===== config.mk =====
export PLATFORM = asap7
export DESIGN_NAME = spi_slave_param
export DESIGN_NICKNAME = d
export VERILOG_FILES = /design/src/rtl/spi_slave_param.sv
export SDC_FILE = /design/constraint.sdc
export NUM_CORES = 1
export LEC_CHECK = 0
export ABC_AREA = 0
export BUFFER_PORTS_ARGS = -buffer_cell BUFx2_ASAP7_75t_R
export CAP_MARGIN = 20
export CORE_ASPECT_RATIO = 0.5
export CORE_MARGIN = 1
export CORE_UTILIZATION = 50
export CORNER = WC
export CTS_CLUSTER_SIZE = 25
export DETAILED_ROUTE_END_ITERATION = 7
export PLACE_DENSITY = 0.74
export SYNTH_ARGS = -nofsm -noshare
export SYNTH_HDL_FRONTEND = slang
export SYNTH_SLANG_ARGS = --single-unit

===== constraint.sdc =====
# times in ps, capacitances in fF
create_clock -name clk -period 450 [get_ports clk]
set_clock_uncertainty 10 [all_clocks]
set_input_delay 0 -clock clk [delete_from_list [all_inputs] [get_ports clk]]
set_output_delay 0 -clock clk [all_outputs]
set_load 5 [all_outputs]

===== src/rtl/spi_slave_param.sv =====
// Parametrised SPI slave: all four CPOL/CPHA modes, configurable word width and bit order,
// multi-word frames, first-word-fall-through RX FIFO and a valid/ready TX word source.
module spi_slave_param #(
    parameter int DATA_W     = 8,
    parameter bit MSB_FIRST  = 1'b1,
    parameter int FIFO_DEPTH = 4
) (
    input  logic              clk,
    input  logic              rst_n,
    input  logic              cpol,
    input  logic              cpha,
    input  logic              sclk,
    input  logic              ss_n,
    input  logic              mosi,
    output logic              miso,
    output logic              miso_oe,
    input  logic [DATA_W-1:0] tx_data,
    input  logic              tx_valid,
    output logic              tx_ready,
    output logic              tx_underrun,
    output logic [DATA_W-1:0] rx_data,
    output logic              rx_valid,
    input  logic              rx_ready,
    output logic              rx_overflow,
    input  logic              ovf_clr,
    output logic              busy
);
    // Handshakes: a TX word is taken only at a load point (tx_ready pulses if tx_valid was high,
    // tx_underrun otherwise); an RX word leaves the FIFO on any cycle with rx_valid && rx_ready.
    localparam int CNT_W = $clog2(DATA_W);
    localparam int PTR_W = $clog2(FIFO_DEPTH);
    localparam logic [CNT_W-1:0] LAST_BIT = CNT_W'(DATA_W - 1);
    localparam logic [PTR_W:0]   FULL_CNT = (PTR_W + 1)'(FIFO_DEPTH);

    typedef enum logic {IDLE, ACTIVE} state_t;
    state_t state_q, state_d;

    logic [1:0]        sclk_sync, ss_sync, mosi_sync;
    logic              sclk_d, ss_d;
    logic              cpol_q, cpha_q;
    logic [CNT_W-1:0]  bit_cnt;
    logic [DATA_W-1:0] tx_sr, rx_sr, rx_next, tx_shifted, tx_word;
    logic              need_load, hold_first, push_req, frame_start;
    logic              ss_fall, ss_rise, sclk_rise, sclk_fall;
    logic              lead_edge, trail_edge, sample_edge, shift_edge;

    logic [DATA_W-1:0] mem [FIFO_DEPTH];
    logic [PTR_W-1:0]  wr_ptr, rd_ptr;
    logic [PTR_W:0]    fifo_cnt;
    logic              fifo_full, pop, wr_en;

    // Synchronisers reset low so a select held low across reset never looks like a new frame.
    always_ff @(posedge clk or negedge rst_n) begin
        if (!rst_n) begin
            sclk_sync <= '0;
            ss_sync   <= '0;
            mosi_sync <= '0;
            sclk_d    <= 1'b0;
            ss_d      <= 1'b0;
        end else begin
            sclk_sync <= {sclk_sync[0], sclk};
            ss_sync   <= {ss_sync[0], ss_n};
            mosi_sync <= {mosi_sync[0], mosi};
            sclk_d    <= sclk_sync[1];
            ss_d      <= ss_sync[1];
        end
    end

    assign ss_fall     = ss_d & ~ss_sync[1];
    assign ss_rise     = ~ss_d & ss_sync[1];
    assign sclk_rise   = ~sclk_d & sclk_sync[1];
    assign sclk_fall   = sclk_d & ~sclk_sync[1];
    assign lead_edge   = cpol_q ? sclk_fall : sclk_rise;
    assign trail_edge  = cpol_q ? sclk_rise : sclk_fall;
    assign sample_edge = busy & ~ss_rise & (cpha_q ? trail_edge : lead_edge);
    assign shift_edge  = busy & ~ss_rise & (cpha_q ? lead_edge : trail_edge);

    always_ff @(posedge clk or negedge rst_n) begin
        if (!rst_n) state_q <= IDLE;
        else        state_q <= state_d;
    end

    always_comb begin
        state_d     = state_q;
        frame_start = 1'b0;
        case (state_q)
            IDLE: begin
                if (ss_fall) begin
                    state_d     = ACTIVE;
                    frame_start = 1'b1;
                end
            end
            ACTIVE: begin
                if (ss_rise) state_d = IDLE;
            end
        endcase
    end

    assign busy       = (state_q == ACTIVE);
    assign miso_oe    = busy;
    assign miso       = busy & (MSB_FIRST ? tx_sr[DATA_W-1] : tx_sr[0]);
    assign rx_next    = MSB_FIRST ? {rx_sr[DATA_W-2:0], mosi_sync[1]} : {mosi_sync[1], rx_sr[DATA_W-1:1]};
    assign tx_shifted = MSB_FIRST ? {tx_sr[DATA_W-2:0], 1'b0} : {1'b0, tx_sr[DATA_W-1:1]};
    assign tx_word    = tx_valid ? tx_data : '0;

    // In cpha=1 the first leading edge only presents the already-loaded bit, so it must not shift.
    always_ff @(posedge clk or negedge rst_n) begin
        if (!rst_n) begin
            cpol_q      <= 1'b0;
            cpha_q      <= 1'b0;
            bit_cnt     <= '0;
            tx_sr       <= '0;
            rx_sr       <= '0;
            need_load   <= 1'b0;
            hold_first  <= 1'b0;
            push_req    <= 1'b0;
            tx_ready    <= 1'b0;
            tx_underrun <= 1'b0;
        end else begin
            push_req    <= 1'b0;
            tx_ready    <= 1'b0;
            tx_underrun <= 1'b0;
            if (frame_start) begin
                cpol_q      <= cpol;
                cpha_q      <= cpha;
                bit_cnt     <= '0;
                need_load   <= 1'b0;
                hold_first  <= cpha;
                tx_sr       <= tx_word;
                tx_ready    <= tx_valid;
                tx_underrun <= ~tx_valid;
            end else begin
                if (sample_edge) begin
                    rx_sr <= rx_next;
                    if (bit_cnt == LAST_BIT) begin
                        bit_cnt   <= '0;
                        need_load <= 1'b1;
                        push_req  <= 1'b1;
                    end else begin
                        bit_cnt <= bit_cnt + CNT_W'(1);
                    end
                end
                if (shift_edge) begin
                    if (need_load) begin
                        need_load   <= 1'b0;
                        tx_sr       <= tx_word;
                        tx_ready    <= tx_valid;
                        tx_underrun <= ~tx_valid;
                    end else if (hold_first) begin
                        hold_first <= 1'b0;
                    end else begin
                        tx_sr <= tx_shifted;
                    end
                end
            end
        end
    end

    // rx_sr still holds the completed word in the cycle after the final sample.
    assign fifo_full = (fifo_cnt == FULL_CNT);
    assign rx_valid  = (fifo_cnt != '0);
    assign pop       = rx_valid & rx_ready;
    assign wr_en     = push_req & (~fifo_full | pop);
    assign rx_data   = mem[rd_ptr];

    always_ff @(posedge clk or negedge rst_n) begin
        if (!rst_n) begin
            for (int i = 0; i < FIFO_DEPTH; i++) mem[i] <= '0;
            wr_ptr      <= '0;
            rd_ptr      <= '0;
            fifo_cnt    <= '0;
            rx_overflow <= 1'b0;
        end else begin
            if (wr_en) begin
                mem[wr_ptr] <= rx_sr;
                wr_ptr      <= wr_ptr + PTR_W'(1);
            end
            if (pop) rd_ptr <= rd_ptr + PTR_W'(1);
            case ({wr_en, pop})
                2'b10:   fifo_cnt <= fifo_cnt + (PTR_W + 1)'(1);
                2'b01:   fifo_cnt <= fifo_cnt - (PTR_W + 1)'(1);
                default: fifo_cnt <= fifo_cnt;
            endcase
            if (ovf_clr)                           rx_overflow <= 1'b0;
            else if (push_req & fifo_full & ~pop)  rx_overflow <= 1'b1;
        end
    end
endmodule

Word level (Yosys, flattened, before mapping)
Cells that the tools add are included.
- flip-flop bits (word level): 75
- bits in latches: 0
- memory bits (writable): 0
- bits in read-only memories: 0
- input port bits: 18
- output and inout bits: 15
- memories kept: 0
- add/subtract/negate cells: 5
- multipliers: 0
- div/mod/pow operators: 0
- magnitude comparators: 3
- equal/unequal tests: 6
- shift operators: 0
- muxes and demuxes: 42
- bitwise gates (word level): 25
- reductions and logical operators: 9
- operator list (cell ; number):
    $mux 8 ; 8
    $bwmux 32 ; 1
    $mux 1 ; 26
    $bmux 8 s2 ; 1
    $demux 8 s2 ; 1
    $and 1x1->1 ; 12
    $not 1->1 ; 10
    $mux 3 ; 3
    $reduce_bool 2->1 ; 4
    $add 3x1->3 const B ; 2
    $eq 3x3->1 const B ; 2
    $ge 3x3->1 const B ; 2
    $not 2->3 ; 2
    $pmux 3 s2 ; 1
    $reduce_and 2->1 ; 3
    $add 2x1->2 const B ; 2
    $lt 3x1->1 const B ; 1
    $ne 3x2->1 const B ; 1
    $reduce_bool 3->1 ; 1
    $sub 3x1->3 const B ; 1
    $eq 2x1->1 const B ; 1
    $eq 2x2->1 const B ; 1
    $ne 2x1->1 const B ; 1
    $pmux 1 s2 ; 1
    other kinds (2) ; 2

Depth between registers and ports, before layout
Gate-level depths: netlist (run 1).
- depth after elaboration: 9
- mapped depth: 7

Least setup slack after synthesis (run 1)
Ideal clock, no wire load.
- path type: reg2reg
- start: register cpha_q
- end: register tx_sr[0]
- data arrival time: 363.8 ps
- required time: 405.9 ps
- setup slack: 42.1 ps
- stages on the path, launching flop included: 7
- buffers on the path: 1
- period minus slack after synthesis: 407.9 ps
- path through: DFFASRHQNx1 -> XOR2x2 -> OR3x1 -> AO221x1 -> BUFx3 -> NAND2x2 -> AO21x2
- word-level cells in the longest chain between the ends: 4
- ends and longest elaborated chain (what ; RTL line ; text):
    start: declaration ; 40 ; logic cpol_q, cpha_q;
    start signal: assignment ; 125 ; cpha_q <= cpha;
    $mux 1 ; 76 ; assign shift_edge = busy & ~ss_rise & (cpha_q ? lead_edge : trail_edge);
    $and 1x1->1 ; 76 ;
    $reduce_bool 2->1 (no source line) ; -- ;
    $reduce_and 2->1 (no source line) ; -- ;
    end signal: assignment ; 129 ; tx_sr <= tx_word;
    end signal: assignment ; 146 ; tx_sr <= tx_word;
    end signal: assignment ; 152 ; tx_sr <= tx_shifted;
    end: declaration ; 42 ; logic [DATA_W-1:0] tx_sr, rx_sr, rx_next, tx_shifted, tx_word;
No other way between the ends.
A chain may end at the register's enable or synchronous reset.

Worst setup path in the final report (run 1)
- start: register cpol_q
- end: register tx_sr[4]
- word-level cells in the longest chain between the ends: 5
- elaborated cells on any way between the ends: 6
- classes of those cells: mux: 3; bitwise: 1; reduce/logical: 2
- ends and longest elaborated chain (what ; RTL line ; text):
    start: declaration ; 40 ;
    start signal: assignment ; 124 ; cpol_q <= cpol;
    $mux 1 (on tied branches) ; 74, 73 ;
    $mux 1 * ; 76 ;
    $and 1x1->1 * ; 76 ;
    $reduce_bool 2->1 (no source line) * ; -- ;
    $reduce_and 2->1 (no source line) * ; -- ;
Every way passes the cells marked *; elsewhere a longest branch is shown, timed or not.

==> results of run 1 <==
[routing by layer]
metal | part of all wire, % | up-vias | global-route usage (%)
M4 | 8.4 | 24 | 2.95
M7 | 0 | - | 0
M6 | 0 | 0 | 0
M1 | - | 1438 | -
M3 | 48 | 175 | 14.7
M5 | 2.2 | 0 | 1.76
M2 | 41 | 2073 | 17.6
[worst max-delay path by stage]
stage / startpoint / endpoint / slack, ps
6_report: cpol_q$_DFFE_PN0P_ / tx_sr[4]$_DFFE_PN0P_ / 17
5_1_grt: rd_ptr[0]$_DFFE_PN0P_ / rx_data[4] / 0.9
4_1_cts: rd_ptr[0]$_DFFE_PN0P_ / rx_data[7] / 0.6
3_5_place_dp: cpol_q$_DFFE_PN0P_ / tx_sr[5]$_DFFE_PN0P_ / 24
3_3_place_gp: cpol_q$_DFFE_PN0P_ / tx_sr[7]$_DFFE_PN0P_ / 28
2_1_floorplan: cpha_q$_DFFE_PN0P_ / tx_sr[0]$_DFFE_PN0P_ / 42
[flip-flops by register name, indices dropped and copies added, names as in the netlist, 3 cells and up]
signal,flops
tx_sr,8
bit_cnt,3
fifo_cnt,3
rx_sr,8
mem,32
[kinds of logic after synthesis]
kind of cell,Yosys count,synth area share [%]
DFF,75,51.6
and+or+nand+nor,102,17.2
other,1,0.0794
adders and majority gates,1,0.238
buffers and inverters,66,7.23
AOI/OAI and AO/OA,110,21.6
xor gates and xnor gates,7,2.06
[power breakdown]
part           leakage (nW)  switching (W)  total, W  internal (W)
sequential              189      0.0000167  0.000171      0.000154
combinational           470      0.0000813  0.000151     0.0000691
clock                  34.3      0.0000517  0.000111     0.0000590
total                   693       0.000150  0.000433      0.000282
[through the flow]
| stage | utilization [%] | setup WS, ps | hold WS (ps) | total power [W] |
|---|---|---|---|---|
| after floorplan | - | 42.1 | -38.2 | 0.000289 |
| after global placement | 56.9 | 28.0 | -3.24 | 0.000317 |
| after detailed placement | 56.9 | 23.9 | -3.06 | 0.000318 |
| after CTS | 62.5 | 0.620 | 3.41 | 0.000434 |
| after global routing | 62.6 | 0.912 | 1.28 | 0.000448 |
| final | 62.6 | 16.8 | 5.71 | 0.000433 |
[layout by cell type, fill, tap and decap left out]
master / n
XNOR2x2: 3
AND2x2: 6
INVx3: 1
MAJx2: 1
INVx4: 1
OR3x1: 10
AO221x1: 8
OAI21x1: 18
XOR2x2: 3
AND3x2: 1
BUFx6f: 4
OR2x2: 9
BUFx3: 1
OR4x1: 1
INVx2: 1
OA21x2: 42
AO21x2: 2
NAND3x2: 2
BUFx4: 10
AO21x1: 22
XNOR2x1: 1
NOR2x1: 3
AND3x1: 13
OA211x2: 12
DFFASRHQNx1: 75
INVx1: 41
BUFx8: 1
NAND2x2: 3
AOI21x1: 5
BUFx10: 3
OA31x2: 1
NAND2x1: 54
TIEHIx1: 75
BUFx2: 97
[layout make-up]
cell class / count / area (um2) / share of cell area [%]
flip-flops and latches: 75 / 28.4 / 42.1
multi-input cells: 220 / 22.7 / 33.6
repair buffers: 102 / 7.77 / 11.5
tie cells: 75 / 3.28 / 4.86
inverters: 42 / 1.85 / 2.74
clock buffers: 14 / 1.78 / 2.63
well taps: 54 / 1.57 / 2.33
clock inverters: 2 / 0.160 / 0.237
[cells in the mapped netlist (all sizes together)]
| master | number | share of area (%) |
|---|---|---|
| AND2 | 6 | 0.95 |
| AND3 | 14 | 2.2 |
| AO21 | 24 | 3.9 |
| AO221 | 8 | 2.1 |
| AOI21 | 5 | 1.1 |
| BUF | 24 | 3.9 |
| DFFASRHQN | 75 | 52 |
| INV | 42 | 3.3 |
| MAJ | 1 | 0.24 |
| NAND2 | 57 | 9.3 |
| NAND3 | 2 | 1.1 |
| NOR2 | 3 | 0.48 |
| OA21 | 42 | 7.8 |
| OA211 | 12 | 2.5 |
| OA31 | 1 | 0.40 |
| OAI21 | 18 | 3.8 |
| OR2 | 9 | 1.4 |
| OR3 | 10 | 1.6 |
| OR4 | 1 | 0.19 |
| TIEHI | 1 | 0.079 |
| XNOR2 | 4 | 1.2 |
| XOR2 | 3 | 0.87 |
[tightest hold or removal path, delay by kind of cell]
family	cells	cell delay, ps
AO/OA/AOI/OAI	1	34
buffers and inverters	4	101
[repair_timing]
action	CTS	global route
setup endpoints to repair	0	9
hold endpoints to repair	60	0
gates resized for setup	0	4
hold buffers	57	0
==> summary.txt, run 1 <==
CTS
  • Setup Fix Bufs, Post-CTS: 0
  • Clock Sinks: 75
  • Skew-Pair Late Insertion Delay: 91 ps
  • Longest Clk Path Bufs: 2
  • CTS clk-pin slew, worst paths: 36 ps
  • CTS Buf Count: 9
  • Root buf cell: BUFx4
  • H-tree levels: 3
  • CTS tree: done

Route
  • Drt total wl: between 900 and 1000 um
  • M4 WL: ~77 um
  • Total via count in the routed design: roughly 3700
  • Antenna-violating nets left: 0
  • Wl on M2: ~380 um
  • Vias per inst: ~6.4
  • Post-route DRC: 0
  • M3 routed WL: roughly 450 um
  • DR WL/cell: about 1.6 um
  • 1st-iter DRT viols: 100
  • DRT Pass-1 Iters: 4

Placement
  • Cell Area, Placed: about 60 um2
  • DP Wirelength: 601 um
  • Routability Congestion: about 0.54
  • PortBufs: 32
  • Placed insts: just over 500

Final layout
  • Fill count: about 560
  • Final instance area: ~68 um2
  • # diodes: 0
  • Fin cells: about 580
  • Synth-to-Final Area Change: 22.6%
  • Share of cells above drive strength 1: a little under 40%
  • Layout net count: 543

Worst setup path
  • Critical Path Sink Type: flip-flop
  • Peak per-stage delay on the critical path: 119 ps
  • Worst path bufs/invs: 1
  • Flop-to-flop setup slack: 17 ps
  • Worst EP arrival: approximately 480 ps
  • Critical path fanouts, max: 9
  • Reg2reg path depth: 6
  • Setup crit start kind: flip-flop
  • CP Class: flip-flop to flip-flop
  • Reg2Reg Launch Point: cpol_q$_DFFE_PN0P_
  • Largest delay share family, worst path: flip-flops
  • Worst path depth: 6
  • Worst path cell trace: XOR2x2, OR3x1, AO221x1, NAND2x2, BUFx6f, OAI21x1
  • Crit-path slowest cell: DFFASRHQNx1
  • Reg-to-reg critical path endpoint: tx_sr[4]$_DFFE_PN0P_
  • Worst Path Required: 500 ps

Synth
  • YS warnings: 1
  • Post-synthesis register bit count: 75
  • Synth Cell Area: approximately 55 um2
  • Syn Area/Cell: 0.152 um2
  • Gate count after technology mapping: around 360
  • Sequential area share after synthesis: between 50% and 60%
  • Yosys cell types: 29

Timing
  • Max-slew violation count: 0
  • Crit path time final: between 400 and 500 ps
  • Worst rel slew slack: around 15%
  • Unrepaired setup endpoints after global routing: false
  • Setup violations, final: 0
  • Fin Setup TNS: 0 ps
  • Slew @ Worst Pin: 272 ps
  • Period utilisation layout: a little over nine tenths
  • Final Hold Fails: 0
  • Fmax: roughly 2300 MHz

Floorplan
  • Row count: 27
  • DIE AREA: around 160 um2
  • Starting Density: between 50% and 60%
  • Number of top-level pins: 33
  • Die Wd: roughly 17 um
  • Die Y: roughly 9.4 um
  • Core Box Area: 108 um2

Global routing
  • Largest net degree at the start of global routing: 39
  • Global Route Usage Sum: about 7.6%
  • Congestion Overflow GR: 0
  • First-pass GRT wire length: 1560 um
  • Vias in the first global route: roughly 3500

Power
  • Max IR drop VDD: ~2.1 mV
  • Static leakage: just under 700 nW
  • Pwr per Cell Area: approximately 6400 mW/mm2

Min path
  • Hold path startpoint: cpol
  • Worst hold stages: 5
  • HP Class: input port to flip-flop
  • Hold EP: cpol_q$_DFFE_PN0P_

Job
  • Max-cap viol count: 0

Outcome
  • Outcome: finished, final reports clean
(Power assumes the default switching activity.)
==> inputs of run 2 (changes only) <==
- clock period: 450 -> 480 ps (I/O delays scaled with it)
==> run 2 against run 1 <==
Final cell count stayed put. Worst setup slack improved by 15 ps. Wire length grew 3.3%. Largest cell class unchanged. Count of clock-buffer cells in the layout up 1.
==> summary.txt, run 2 (synthesis gave the netlist of run 1 again) <==
Floorplan
  • Row count: 27 (unchanged)
  • Starting Density: 51.1% (unchanged)
  • Die Y: 9.42 um (unchanged)
  • Number of top-level pins: 33 (unchanged)
  • DIE AREA: 159 um2 (unchanged)
  • Core Box Area: 108 um2 (unchanged)
  • Die Wd: 16.8 um (unchanged)

Final layout
  • Most common cell after layout, fill and taps aside: BUFx2 (unchanged)
  • Number of flip-flops in the largest register: 32 (unchanged)
  • Share of cells above drive strength 1: 38.1% (was 38.5%)
  • Final core utilization: 62.6% (about the same)
  • Register with the most flip-flops: mem (unchanged)
  • Final instance area: 67.5 um2 (about the same)
  • Synth-to-Final Area Change: 22.6% (about the same)
  • Biggest regs: mem (32), rx_sr (8), tx_sr (8) (unchanged)
  • Commonest non-fill, non-tap cells in the layout: 98 x BUFx2, 75 x DFFASRHQNx1, 75 x TIEHIx1 (was 97 x BUFx2, 75 x DFFASRHQNx1, 75 x TIEHIx1)
  • # diodes: 0 (unchanged)
  • Layout net count: 544 (was 543)

Route
  • DRT Pass-1 Iters: 4 (unchanged)
  • Wl on M2: 377 um (was 375 um)
  • M4 WL: 86 um (was 77 um)
  • Post-route DRC: 0 (unchanged)
  • Drt total wl: 950 um (was 920 um)
  • Vias per inst: 6.43 (was 6.35)
  • 1st-iter DRT viols: 112 (was 100)
  • Highest metal used: M5 (unchanged)
  • DR WL/cell: 1.63 um (was 1.58 um)
  • Antenna-violating nets left: 0 (unchanged)
  • Total via count in the routed design: 3755 (was 3710)
  • M3 routed WL: 464 um (was 446 um)

Worst setup path
  • Reg-to-reg critical path endpoint: tx_sr[0]$_DFFE_PN0P_ (was tx_sr[4]$_DFFE_PN0P_)
  • Setup crit start kind: flip-flop (unchanged)
  • Flop-to-flop setup slack: 37 ps (was 17 ps)
  • Reg2Reg Launch Point: cpol_q$_DFFE_PN0P_ (unchanged)
  • Worst setup path end: rx_data[1] (was tx_sr[4]$_DFFE_PN0P_)
  • Worst EP arrival: 438 ps (was 483 ps)
  • Critical path fanouts, max: 24 (was 9)
  • Critical Path Sink Type: output pin (was flip-flop)
  • Reg2reg path depth: 5 (was 6)
  • Setup crit start: rd_ptr[0]$_DFFE_PN0P_ (was cpol_q$_DFFE_PN0P_)
  • Worst Path Required: 470 ps (was 500 ps)
  • CP Class: flip-flop to output pin (was flip-flop to flip-flop)

Placement
  • Routability Congestion: 0.557 (was 0.539)
  • PortBufs: 32 (unchanged)
  • DP Wirelength: 601 um (about the same)
  • Cell Area, Placed: 61.0 um2 (was 61.3 um2)
  • Place WS: 45.7 ps (was 23.9 ps)

Timing
  • Final Hold Fails: 0 (unchanged)
  • Unrepaired setup endpoints after global routing: false (unchanged)
  • Slew @ Worst Pin: 176 ps (was 272 ps)
  • Fin worst setup slack: 32.2 ps (was 16.8 ps)
  • Fin Setup TNS: 0 ps (unchanged)
  • Max-slew violation count: 0 (unchanged)
  • Setup violations, final: 0 (unchanged)
  • Worst rel slew slack: 44.9% (was 15.0%)
  • Fmax: roughly 2200 MHz
  • Crit path time final: between 400 and 500 ps
  • Period utilisation layout: between 90 and 100%

Global routing
  • Congestion Overflow GR: 0 (unchanged)
  • Largest net degree at the start of global routing: 44 (was 39)
  • First-pass GRT wire length: 1560 um (unchanged)
  • Global Route Usage Sum: 7.75% (was 7.59%)
  • Vias in the first global route: 3366 (was 3482)

Power
  • Total power draw: 0.000405 W (was 0.000433 W)
  • Pwr per Cell Area: 5990 mW/mm2 (was 6410 mW/mm2)
  • Max IR drop VDD: 1.87 mV (was 2.06 mV)
  • Static leakage: 689 nW (was 693 nW)

Job
  • Max-cap viol count: 0 (unchanged)

CTS
  • H-tree levels: 3 (unchanged)
  • CTS Buf Count: 9 (unchanged)
  • CTS clk-pin slew, worst paths: 33 ps (was 36 ps)
  • Clock Sinks: 75 (unchanged)
  • Longest Clk Path Bufs: 2 (unchanged)
  • Root buf cell: BUFx4 (unchanged)
  • Skew-Pair Late Insertion Delay: 91 ps (about the same)
  • CTS tree: done (unchanged)

Outcome
  • Outcome: finished, final reports clean (unchanged)

Min path
  • HP Class: input port to flip-flop (unchanged)
-- run 2: cell type report --
cell class	instances	area, um2
well taps	54	1.57
multi-input cells	220	22.6
repair buffers	103	7.83
tie cells	75	3.28
fillers	580	40.4
clock buffers	15	1.92
flip-flops and latches	75	28.4
inverters	42	1.84
-- run 2: per-stage QoR --
step | hold slack [ps] | std cells
3_3_place_gp | -3.19 | 508
6_report | 9.60 | 584
2_1_floorplan | -38.2 | 436
3_5_place_dp | -3.11 | 508
5_1_grt | 3.19 | 584
4_1_cts | 2.56 | 584
-- run 2: worst min-delay path by stage --
stage	endpoint	from	cells after the start
detailed placement	sclk_sync[0]$_DFF_PN0_	sclk	1
global route	rx_overflow$_DFFE_PN0P_	rx_ready	5
global placement	sclk_sync[0]$_DFF_PN0_	sclk	1
finish	rx_overflow$_DFFE_PN0P_	rx_ready	5
floorplan	bit_cnt[0]$_DFFE_PN0P_	rst_n	0
CTS	tx_ready$_DFF_PN0_	rst_n	6
-- run 2: timing repair --
item	CTS	global route
hold endpoints to repair	72	0
setup buffers	1	0
hold buffers	60	0
endpoints found under the setup margin	7	0
-- run 2: critical path: stages, from the launching register on --
cell         delay [ps]
DFFASRHQNx1          92
BUFx2                89
NAND2x1              24
OA211x2              59
AO21x1               34
BUFx2                41
-- run 2: power by group --
group	internal [W]	total (W)	switching, W
Sequential	0.000145	0.000160	0.0000151
Combinational	0.0000638	0.000141	0.0000767
Clock	0.0000579	0.000103	0.0000456
-- run 2: routing by layer --
metal	vias up	GRT usage, %
M7	-	0
M6	0	0
M5	0	1.98
M4	27	3.13
M3	195	15.0
M2	2093	17.8
M1	1440	-
